[config.mk]
export PLATFORM = asap7
export DESIGN_NAME = mem_port_arbiter
export DESIGN_NICKNAME = d
export VERILOG_FILES = /design/src/rtl/mem_port_arbiter.sv
export SDC_FILE = /design/constraint.sdc
export NUM_CORES = 1
export LEC_CHECK = 0
export BUFFER_PORTS_ARGS = -buffer_cell BUFx2_ASAP7_75t_R
export CAP_MARGIN = 20
export CORE_MARGIN = 1.5
export CORE_UTILIZATION = 30
export CORNER = TC
export DETAILED_ROUTE_END_ITERATION = 8
export PLACE_DENSITY = 0.94
export SLEW_MARGIN = 20
export SYNTH_ARGS = -nofsm -noshare
export SYNTH_HDL_FRONTEND = slang
export SYNTH_SLANG_ARGS = --single-unit
[constraint.sdc]
# times in ps, capacitances in fF
create_clock -name clk -period 630 [get_ports clk]
set_input_delay 126 -clock clk [delete_from_list [all_inputs] [get_ports clk]]
set_output_delay 126 -clock clk [all_outputs]
set_load 2 [all_outputs]
[src/rtl/mem_port_arbiter.sv]
// mem_port_arbiter: shares one data-memory port between the CPU load/store
// path and the DMA memory master. Ownership is granted one access at a time.
// Default policy is fixed CPU priority. A saturating starvation counter
// forces a DMA grant once the DMA has lost DMA_MAX_WAIT contended
// arbitrations.
// Optional feature: define MEM_PORT_ARB_RR_EN to resolve contention
// round-robin instead. In that build the starvation counter is not used.
module mem_port_arbiter #(
  parameter int ADDR_W       = 32,
  parameter int XLEN         = 32,
  parameter int DMA_MAX_WAIT = 8
) (
  input  logic              clk,
  input  logic              rst,
  input  logic              cpu_req,
  input  logic              cpu_we,
  input  logic [ADDR_W-1:0] cpu_addr,
  input  logic [XLEN-1:0]   cpu_wdata,
  output logic [XLEN-1:0]   cpu_rdata,
  output logic              cpu_ready,
  input  logic              dma_mem_req,
  input  logic              dma_mem_we,
  input  logic [ADDR_W-1:0] dma_mem_addr,
  input  logic [XLEN-1:0]   dma_mem_wdata,
  output logic [XLEN-1:0]   dma_mem_rdata,
  output logic              dma_mem_ready,
  output logic              mem_req,
  output logic              mem_we,
  output logic [ADDR_W-1:0] mem_addr,
  output logic [XLEN-1:0]   mem_wdata,
  input  logic [XLEN-1:0]   mem_rdata,
  input  logic              mem_ready,
  output logic              grant_dma
);

  typedef enum logic [1:0] {
    OWN_NONE = 2'd0,
    OWN_CPU  = 2'd1,
    OWN_DMA  = 2'd2
  } owner_e;

  owner_e owner_q, owner_d;
  logic   grant_dma_q, grant_dma_d;

`ifdef MEM_PORT_ARB_RR_EN
  logic last_dma_q, last_dma_d;
`else
  localparam int CNT_W = (DMA_MAX_WAIT > 0) ? $clog2(DMA_MAX_WAIT + 1) : 1;
  localparam logic [CNT_W-1:0] CNT_MAX = CNT_W'(DMA_MAX_WAIT);
  logic [CNT_W-1:0] wait_cnt_q, wait_cnt_d;
`endif

  // State registers; reset drops any in-flight access immediately
  always_ff @(posedge clk or posedge rst) begin
    if (rst) begin
      owner_q     <= OWN_NONE;
      grant_dma_q <= 1'b0;
`ifdef MEM_PORT_ARB_RR_EN
      last_dma_q  <= 1'b0;
`else
      wait_cnt_q  <= '0;
`endif
    end else begin
      owner_q     <= owner_d;
      grant_dma_q <= grant_dma_d;
`ifdef MEM_PORT_ARB_RR_EN
      last_dma_q  <= last_dma_d;
`else
      wait_cnt_q  <= wait_cnt_d;
`endif
    end
  end

  // Next-owner selection: arbitrate while idle, release on completion or abandon
  always_comb begin
    owner_d = owner_q;
`ifdef MEM_PORT_ARB_RR_EN
    last_dma_d = last_dma_q;
`else
    wait_cnt_d = wait_cnt_q;
`endif
    case (owner_q)
      OWN_NONE: begin
        if (cpu_req && dma_mem_req) begin
`ifdef MEM_PORT_ARB_RR_EN
          owner_d = last_dma_q ? OWN_CPU : OWN_DMA;
`else
          if (wait_cnt_q >= CNT_MAX) begin
            owner_d    = OWN_DMA;
            wait_cnt_d = '0;
          end else begin
            owner_d = OWN_CPU;
            if (wait_cnt_q != CNT_MAX) begin
              wait_cnt_d = wait_cnt_q + 1'b1;
            end
          end
`endif
        end else if (cpu_req) begin
          owner_d = OWN_CPU;
        end else if (dma_mem_req) begin
          owner_d = OWN_DMA;
`ifndef MEM_PORT_ARB_RR_EN
          wait_cnt_d = '0;
`endif
        end
`ifdef MEM_PORT_ARB_RR_EN
        if (owner_d != OWN_NONE) begin
          last_dma_d = (owner_d == OWN_DMA);
        end
`endif
      end
      OWN_CPU: begin
        if (!cpu_req || mem_ready) begin
          owner_d = OWN_NONE;
        end
      end
      OWN_DMA: begin
        if (!dma_mem_req || mem_ready) begin
          owner_d = OWN_NONE;
        end
      end
      default: owner_d = OWN_NONE;
    endcase
    grant_dma_d = (owner_d == OWN_DMA);
  end

  // Downstream port mux and upstream ready steering from the current owner
  always_comb begin
    mem_req       = 1'b0;
    mem_we        = 1'b0;
    mem_addr      = '0;
    mem_wdata     = '0;
    cpu_ready     = 1'b0;
    dma_mem_ready = 1'b0;
    case (owner_q)
      OWN_CPU: begin
        mem_req   = cpu_req;
        mem_we    = cpu_we;
        mem_addr  = cpu_addr;
        mem_wdata = cpu_wdata;
        cpu_ready = cpu_req & mem_ready;
      end
      OWN_DMA: begin
        mem_req       = dma_mem_req;
        mem_we        = dma_mem_we;
        mem_addr      = dma_mem_addr;
        mem_wdata     = dma_mem_wdata;
        dma_mem_ready = dma_mem_req & mem_ready;
      end
      default: begin
        mem_req = 1'b0;
      end
    endcase
  end

  assign cpu_rdata     = mem_rdata;
  assign dma_mem_rdata = mem_rdata;
  assign grant_dma     = grant_dma_q;

endmodule

==> key figures, run 1 <==
Outcome
  • Status: finished clean

Logic synthesis
  • Syn. warnings: 1
  • #FFs+latches synth: 6
  • Mapped Avg Cell Area: about 0.12 sq um
  • Synthesized instance count: 187
  • Syn Std Cell Area: roughly 22 sq um
  • Sequential-to-total area share from yosys stat: about a tenth
  • Distinct cells, synth: 24

Min path
  • Hold Path Class: register to register
  • Min-Delay Endpoint: wait_cnt_q[2]
  • Hold_sp: wait_cnt_q[2]
  • Worst hold stages: 2

Placed design
  • Dpl hpwl: 857 microns
  • Port Buf Inserts: ~200
  • DP Area: approximately 32 sq um
  • GP Congestion: 0.566

Timing
  • Setup TNS: 0 ps
  • Worst-margin pin slew: ~140 ps
  • Period utilization: 69.0%
  • Max Fclk: 2.30 GHz
  • Hold Vio Cnt, Final: 0
  • Final setup fails: 0
  • Hold_ws: approximately 76 ps
  • RSZ-0062 raised after global routing: no
  • Max-slew violation count: 0
  • Min Tclk post-route: around 430 ps
  • Slew headroom: between 50% and 60%
  • Final setup skew: approximately 1.4 ps

Setup path
  • Worst EP required: around 500 ps
  • Crit-path slowest cell: DFFASRHQNx1
  • Capturing element type of the critical path: output pin
  • CP top delay family: flip-flops
  • Critical path class: register to output pin
  • CP max FO: 66
  • Startpoint Class: register
  • Worst r2r path cells: 3
  • Worst r2r dst: wait_cnt_q[2]
  • Buf+Inv Stages, Crit Path: 1
  • Slowest stage delay, CP: roughly 110 ps
  • Worst Path Arrival: between 300 and 400 ps
  • R2R Setup Slk: ~400 ps
  • Crit-path cells: AND2x4, AO22x2, BUFx2
  • Reg2reg start: grant_dma

Route
  • Number of remaining DRC errors: 0
  • Total number of vias: about 2,500
  • Post-route ant nets: 0
  • Final wirelength: ~970 microns
  • Starting DRT DRC Count: 53
  • Avg Vias per Cell: ~6.5
  • Avg WL per Cell: approximately 2.6 microns
  • 1st-pass router iterations: 3

Clocking
  • Insertion delay to the later sink of the worst-skew pair: ~36 ps
  • CTS tree: done
  • Number of CTS-inserted buffers: 3
  • CTS Buffer Depth: 2
  • Post-CTS setup buffers: 0
  • Hold_buf cts: 0
  • CTS HTree Levels: 1
  • Clk slew on worst S/H paths: around 12 ps
  • Clock sink total: 6
  • Post-CTS sizing: 0
  • Root Driver: BUFx2

Global route
  • GRT Overall Usage: under 10%
  • Pin count of the biggest net entering global routing: 67
  • Vias in the first global route: around 2,300
  • Grt ovf: 0
  • First-pass GRT wire length: about 1400 microns

Power and ir drop
  • Pwr dens: 2580 nW/um^2
  • Combinational power share: between 70% and 80%
  • Pint: roughly 49 uW
  • Pwr Total: 82.2 uW
  • Leakage: between 0.02 and 0.03 uW
  • Sequential Power Share: ~15%
  • Clock share of power: between 10% and 20%
  • Net Sw Frac: about two fifths
  • Maximum vdd drop: approximately 0.54 mV
  • NetSw: 33.0 uW

Cells and area
  • Most frequent cells in the layout: 206 x BUFx2, 50 x AO22x2, 15 x AO22x1
  • Nets@finish: between 400 and 500
  • # fillers: roughly 370
  • Inserted Diodes: 0
  • Layout area overhead: 46.9%
  • Core Util, Final: ~45%
  • Fin area: 31.8 sq um
  • Share of layout cells above drive strength 1: 83.3%
  • Leading cell type in the layout, fill and taps excluded: BUFx2

Floorplan
  • Core ar.: roughly 71 sq um
  • Die width: about 11 microns
  • Starting Density: between 30% and 40%
  • Die area: 132 sq um
  • Io pins: 300
  • Die height: between 10 and 15 microns
  • Number of core rows: 31

Run
  • Max-cap violation count: 0
-- per-stage QoR --
| step | std cells | setup WS (ps) |
|---|---|---|
| after floorplan | 192 | 319 |
| after global placement | 377 | 255 |
| after detailed placement | 377 | 250 |
| after CTS | 380 | 209 |
| after global routing | 380 | 186 |
| final | 380 | 195 |
-- registers in the layout, indices dropped and copies added, names as in the netlist --
register and flops:
grant_dma 1, wait_cnt_q 4, owner_q 1
-- layer usage --
layer	GRT usage (%)	up-vias	routed length, microns	share of wire (%)
M7	0	-	0	0
M6	1.50	2	15	1.5
M5	4.69	40	113	12
M4	6.99	143	203	21
M3	13.6	270	344	36
M2	15.1	1132	292	30
M1	-	883	-	-
-- synth_stat cells --
library cell / n / area [sq um]
AO22x1: 15 / 1.97
OA211x2: 1 / 0.117
AO21x1: 8 / 0.700
NAND3x1: 1 / 0.160
OA21x2: 1 / 0.102
BUFx6f: 6 / 0.875
OR2x2: 1 / 0.0875
BUFx2: 67 / 4.88
BUFx3: 4 / 0.350
AND2x4: 2 / 0.292
DFFASRHQNx1: 6 / 2.27
BUFx12f: 3 / 0.787
INVx8: 1 / 0.146
AO22x2: 50 / 7.29
AND2x2: 2 / 0.175
NAND2x1: 1 / 0.0875
AOI21x1: 1 / 0.117
NOR2x1: 2 / 0.175
AND5x1: 1 / 0.117
INVx2: 1 / 0.0583
AND4x1: 3 / 0.306
AND3x1: 3 / 0.262
INVx1: 6 / 0.262
TIEHIx1: 1 / 0.0437
-- how the worst max path moves through the flow --
stage | startpoint | depth (start not counted) | slack, ps | to
after floorplan | grant_dma | 5 | 319 | mem_addr[0]
after global placement | grant_dma | 4 | 255 | mem_wdata[31]
after detailed placement | grant_dma | 3 | 250 | mem_addr[29]
after CTS | grant_dma | 3 | 209 | mem_addr[29]
after global routing | grant_dma | 3 | 186 | mem_wdata[24]
final | grant_dma | 3 | 195 | mem_wdata[14]
-- cell type report --
class	count	area, sq um	share of cell area (%)
multi-input cells	92	12.0	37.6
clock buffers	3	0.219	0.688
inverters	8	0.467	1.47
well taps	62	1.81	5.69
repair buffers	203	14.8	46.6
flip-flops and latches	6	2.27	7.16
tie cells	6	0.262	0.826
-- logic make-up after synthesis --
group	synth area share, %
AO/OA/AOI/OAI	47.6
buffers and inverters	34.0
flip-flops	10.5
other	0.202
AND/OR/NAND/NOR	7.68
-- power groups by stage --
stage	combinational, uW	clock, uW	sequential (uW)
after CTS	61.0	8.92	12.6
after global routing	63.5	9.39	12.8
after global placement	60.2	0	12.7
after detailed placement	61.0	0	12.7
final	60.8	8.77	12.6
after floorplan	47.2	0	11.6
-- worst min-delay path, delay by kind of cell (launching register included) --
kind | cells | cell delay, ps
DFF | 1 | 56
AOI/OAI and AO/OA | 1 | 21
buffers and inverters | 1 | 12
Power figures use the tool's default switching activity.
==> run 2: changes to the inputs <==
Clock period 630 ps to 450 ps, I/O delays scaled along.
==> run 2 against run 1 <==
- routed wire length down 2.0%
- first-iteration DRC count down 38%
- clock skew rose by 0.44 ps
- critical endpoint unchanged
==> key figures, run 2 (same netlist as run 1, synthesis figures left out) <==
Cells and area
  • Storage element area: 2.27 sq um (unchanged)
  • Post-Layout Cell Count: 380 (unchanged)
  • Share of layout cells above drive strength 1: 83.3% (unchanged)
  • Largest register FFs: 4 (unchanged)
  • Nets@finish: 487 (unchanged)
  • Leading cell type in the layout, fill and taps excluded: BUFx2
  • Area of the multi-input gates: 12.0 sq um (unchanged)
  • Most frequent cells in the layout: 206 x BUFx2, 50 x AO22x2, 15 x AO22x1
  • Core Util, Final: 44.8% (unchanged)
  • Inserted Diodes: 0 (unchanged)
  • Biggest register: wait_cnt_q
  • # fillers: 333 (-11%)
  • Layout area overhead: 46.9% (unchanged)

Global route
  • GRT M2 Usage: 15.1% (+0.079 points)
  • M4 Use GR: 6.99% (unchanged)
  • Pin count of the biggest net entering global routing: 67 (unchanged)
  • GR M3 Demand/Resource: 13.4% (-0.25 points)
  • Grt ovf: 0 (unchanged)
  • Vias in the first global route: 2,257 (-2.0%)
  • First-pass GRT wire length: 1360 microns (-1.4%)
  • GRT Overall Usage: 8.12% (-0.14 points)
  • GR peak layer: M2

Timing
  • Max-slew violation count: 0 (unchanged)
  • Final setup skew: 1.82 ps (+0.445 ps)
  • RSZ-0062 raised after global routing: no
  • Max Fclk: around 2.5 GHz
  • Hold Vio Cnt, Final: 0 (unchanged)
  • Worst-margin pin slew: 137 ps (+0.462 ps)
  • Period utilization: between 80% and 90%
  • Hold_ws: 62.4 ps (-13.7 ps)
  • Min Tclk post-route: between 400 and 500 ps
  • Setup TNS: 0 ps (unchanged)
  • Final setup fails: 0 (unchanged)
  • Slew headroom: 57.3% (-0.14 points)

Route
  • Starting DRT DRC Count: 33 (-38%)
  • Total number of vias: 2,439 (-1.3%)
  • 1st-pass router iterations: 3 (unchanged)
  • Avg Vias per Cell: 6.42 (-1.3%)
  • Final wirelength: 950 microns (-2.0%)
  • Post-route ant nets: 0 (unchanged)
  • Avg WL per Cell: 2.50 microns (-2.0%)
  • Number of remaining DRC errors: 0 (unchanged)

Clocking
  • Root Driver: BUFx2
  • Post-CTS setup buffers: 0 (unchanged)
  • Clk slew on worst S/H paths: 13 ps (about the same)
  • Number of CTS-inserted buffers: 3 (unchanged)
  • CTS Buffer Depth: 2 (unchanged)
  • Post-CTS sizing: 0 (unchanged)
  • CTS HTree Levels: 1 (unchanged)
  • Hold_buf cts: 0 (unchanged)
  • Insertion delay to the later sink of the worst-skew pair: 36 ps (about the same)
  • Clock sink total: 6 (unchanged)
  • CTS tree: done

Setup path
  • Worst EP required: 360 ps (-144 ps)
  • Crit-path cells: AND2x4, AO22x2, BUFx2
  • R2R Setup Slk: 220 ps (-181 ps)
  • Worst Path Arrival: 311 ps (+2 ps)
  • Crit-path slowest cell: DFFASRHQNx1
  • Startpoint Class: register
  • CP top delay family: flip-flops
  • CP max FO: 66 (unchanged)
  • Slowest stage delay, CP: 106 ps (about the same)
  • Capturing element type of the critical path: output pin
  • Critical path class: register to output pin
  • Buf+Inv Stages, Crit Path: 1 (unchanged)

Floorplan
  • Die width: 11.5 microns (unchanged)
  • Io pins: 300 (unchanged)
  • Starting Density: 30.5% (unchanged)
  • Number of core rows: 31 (unchanged)
  • Core ar.: 71.0 sq um (unchanged)
  • Die height: 11.5 microns (unchanged)
  • Die area: 132 sq um (unchanged)

Run
  • Max-cap violation count: 0 (unchanged)

Placed design
  • Port Buf Inserts: 203 (unchanged)
  • GP Congestion: 0.565 (-0.12%)
  • Dpl hpwl: 845 microns (-1.4%)
  • Placed Cells: 377 (unchanged)

Power and ir drop
  • Leakage: 0.0272 uW (unchanged)
  • Maximum vdd drop: 0.728 mV (+34%)
  • Pwr dens: 3610 nW/um^2 (+40%)

Outcome
  • Status: finished clean

Min path
  • Hold Path Class: input port to asynchronous set/reset pin
run 2: stage by stage:
step	setup WS, ps	instance area (sq um)	total power [uW]
6_report	49.0	31.8	115
5_1_grt	43.2	31.8	120
4_1_cts	66.3	31.8	115
3_5_place_dp	107	31.6	103
3_3_place_gp	111	31.6	102
2_1_floorplan	175	21.9	82.3
run 2: report_power, final:
part           internal (uW)  switching (uW)
sequential              14.0            3.69
combinational           48.1            36.7
clock                   6.76            5.59
total                   68.8            46.0
run 2: routing by layer:
| metal | routed length (microns) | up-vias |
|---|---|---|
| M3 | 340 | 267 |
| M6 | 15 | 2 |
| M1 | - | 883 |
| M7 | 0 | - |
| M4 | 198 | 143 |
| M2 | 289 | 1104 |
| M5 | 106 | 40 |
run 2: cell type report:
class | count | area share (%)
Inverter | 8 | 1.47
Tie cell | 6 | 0.826
Clock buffer | 3 | 0.688
Tap cell | 62 | 5.69
Timing Repair Buffer | 203 | 46.6
Sequential cell | 6 | 7.16
Multi-Input combinational cell | 92 | 37.6
run 2: final timing paths:
| path | start | to | cells past startpoint |
|---|---|---|---|
| setup / recovery | grant_dma | mem_wdata[14] | 3 |
| hold / removal | rst | wait_cnt_q[1] | 2 |
| setup reg to reg | grant_dma | wait_cnt_q[2] | 3 |
| hold reg to reg | wait_cnt_q[2] | wait_cnt_q[2] | 2 |
| max in group asynchronous | rst | owner_q[0] | 2 |
| min in group clk | wait_cnt_q[2] | wait_cnt_q[2] | 2 |
run 2: worst reg2reg max path: stages (launching register included):
cell and delay (ps):
DFFASRHQNx1 107, AND5x1 62, AND3x1 27, AO21x1 16
==> run 3: changes to the inputs <==
Settings changed: BUFFER_PORTS_ARGS -buffer_cell BUFx2_ASAP7_75t_R to not set, DONT_BUFFER_PORTS set to 1, PLACE_DENSITY 0.94 to 0.56.
==> run 3 against run 2 <==
- non-clock buffer count is 203 lower
- sequential cell count is the same
- cell area is 47% lower
- clock power about the same
- routed wire length decreased by 22%
- combinational power decreased by 46%
- register-to-register slack is essentially flat
- die area stayed put
- first-iteration DRC count up 24%
- maximum frequency rose by 6.5%
- sequential power barely moved
- final cell count shrank 53%
- largest cell class is now multi-input gates
==> key figures, run 3 (same netlist as run 1, synthesis figures left out) <==
Power and ir drop
  • Maximum vdd drop: 0.599 mV (-18%)
  • Leakage: 0.0116 uW (-57%)
  • Pwr dens: 4470 nW/um^2 (+24%)

Setup path
  • Startpoint Class: register
  • CP max FO: 66 (unchanged)
  • Crit. Startpoint: grant_dma
  • Worst r2r path cells: 3 (unchanged)
  • Worst r2r dst: wait_cnt_q[2]
  • Crit-path slowest cell: DFFASRHQNx1
  • Capturing element type of the critical path: output pin
  • CP top delay family: flip-flops
  • R2R Setup Slk: 220 ps (about the same)
  • Critical path class: register to output pin
  • Crit-path cells: AND2x4, AO22x2
  • Buf+Inv Stages, Crit Path: 0 (-1)
  • Slowest stage delay, CP: 105 ps (about the same)
  • Worst EP required: 360 ps (about the same)
  • Reg2reg start: grant_dma
  • Worst Path Arrival: 287 ps (-24 ps)

Clocking
  • Clock sink total: 6 (unchanged)
  • Root Driver: BUFx2
  • Hold_buf cts: 0 (unchanged)
  • Clk slew on worst S/H paths: 12 ps (about the same)
  • Post-CTS sizing: 0 (unchanged)
  • Post-CTS setup buffers: 0 (unchanged)
  • CTS tree: done
  • Insertion delay to the later sink of the worst-skew pair: 35 ps (about the same)
  • CTS HTree Levels: 1 (unchanged)
  • CTS Buffer Depth: 2 (unchanged)
  • Number of CTS-inserted buffers: 3 (unchanged)

Floorplan
  • Die width: 11.5 microns (unchanged)
  • Die height: 11.5 microns (unchanged)
  • Starting Density: 30.5% (unchanged)
  • Core ar.: 71.0 sq um (unchanged)
  • Die area: 132 sq um (unchanged)
  • Number of core rows: 31 (unchanged)
  • Io pins: 300 (unchanged)

Run
  • Max-cap violation count: 0 (unchanged)

Cells and area
  • Share of layout cells above drive strength 1: 53.9% (-29 points)
  • Largest register FFs: 4 (unchanged)
  • Layout area overhead: -21.5%
  • Area of the multi-input gates: 12.0 sq um (unchanged)
  • Biggest register: wait_cnt_q
  • Nets@finish: 284 (-42%)
  • Fin area: 17.0 sq um (-47%)
  • Most frequent cells in the layout: 50 x AO22x2, 15 x AO22x1, 8 x AO21x1
  • Leading cell type in the layout, fill and taps excluded: AO22x2
  • # fillers: 272 (-18%)
  • Storage element area: 2.27 sq um (unchanged)
  • Inserted Diodes: 0 (unchanged)

Global route
  • Grt ovf: 0 (unchanged)
  • GRT Overall Usage: 6.10% (-2.0 points)
  • Pin count of the biggest net entering global routing: 67 (unchanged)
  • First-pass GRT wire length: 1020 microns (-25%)
  • Vias in the first global route: 1,471 (-35%)

Timing
  • Final setup fails: 0 (unchanged)
  • Min Tclk post-route: 377 ps (-24.5 ps)
  • Setup TNS: 0 ps (unchanged)
  • Slew headroom: 59.6% (+2.3 points)
  • Hold Vio Cnt, Final: 0 (unchanged)
  • Period utilization: 83.7% (-5.4 points)
  • Max Fclk: 2.66 GHz (+6.5%)
  • Worst-margin pin slew: 129 ps (-7.36 ps)
  • RSZ-0062 raised after global routing: no
  • Max-slew violation count: 0 (unchanged)
  • Final setup skew: 1.37 ps (-0.443 ps)

Placed design
  • Dpl hpwl: 655 microns (-22%)
  • DP Area: 16.8 sq um (-47%)
  • Port Buf Inserts: 0 (-100%)
  • GP Congestion: 0.532 (-5.9%)

Route
  • Avg Vias per Cell: 8.77 (+37%)
  • Total number of vias: 1,553 (-36%)
  • Starting DRT DRC Count: 41 (+24%)
  • Avg WL per Cell: 4.18 microns (+67%)
  • Number of remaining DRC errors: 0 (unchanged)
  • Post-route ant nets: 0 (unchanged)
  • 1st-pass router iterations: 3 (unchanged)
  • Final wirelength: 740 microns (-22%)

Outcome
  • Status: finished clean

Min path
  • Hold Path Class: input port to asynchronous set/reset pin
[run 3: cell types whose count changed in the layout (fill, tap and decap cells not counted)]
cell,delta
BUFx2,-203
[run 3: routing by layer]
metal  global-route usage, %  routed length, microns  vias up
M1                         -                       -      477
M2                      11.6                     222      654
M3                      8.88                     231      232
M4                      5.68                     158      124
M5                      3.46                     105       62
M6                      2.01                      21        4
M7                         0                       0        -
[run 3: metrics by stage]
step	utilization, %	hold WS, ps	setup WS (ps)	std cells	power (uW)
after detailed placement	23.6	76.6	117	174	65.0
after global placement	23.6	75.7	119	174	64.6
final	23.9	46.7	73.4	177	75.8
after CTS	23.9	46.5	77.5	177	76.9
after floorplan	-	71.5	175	192	82.3
after global routing	23.9	45.7	63.7	177	79.8
[run 3: worst reg2reg max path: cells and delay by family, from the launching register on]
family	cells	stage delay, ps
AOI/OAI and AO/OA	1	16
DFF	1	106
and+or+nand+nor	2	90
[run 3: worst max path at each step]
stage | endpoint | slack, ps | depth (start not counted)
detailed placement | mem_addr[31] | 117 | 3
CTS | mem_addr[31] | 78 | 3
floorplan | mem_addr[0] | 175 | 5
finish | mem_wdata[14] | 73 | 2
global route | mem_wdata[14] | 64 | 3
global placement | mem_addr[31] | 119 | 3
[run 3: layout make-up]
class	count	area share (%)
multi-input cells	92	70.4
inverters	8	2.75
tie cells	6	1.55
clock buffers	3	1.29
well taps	62	10.6
flip-flops and latches	6	13.4
[run 3: report_power, final]
part	total, uW	leakage (uW)	switching, uW	internal, uW
clock	12.1	0.000205	5.35	6.75
sequential	17.7	0.000927	3.68	14.0
combinational	46.1	0.0104	26.8	19.3
total	75.8	0.0116	35.8	40.0
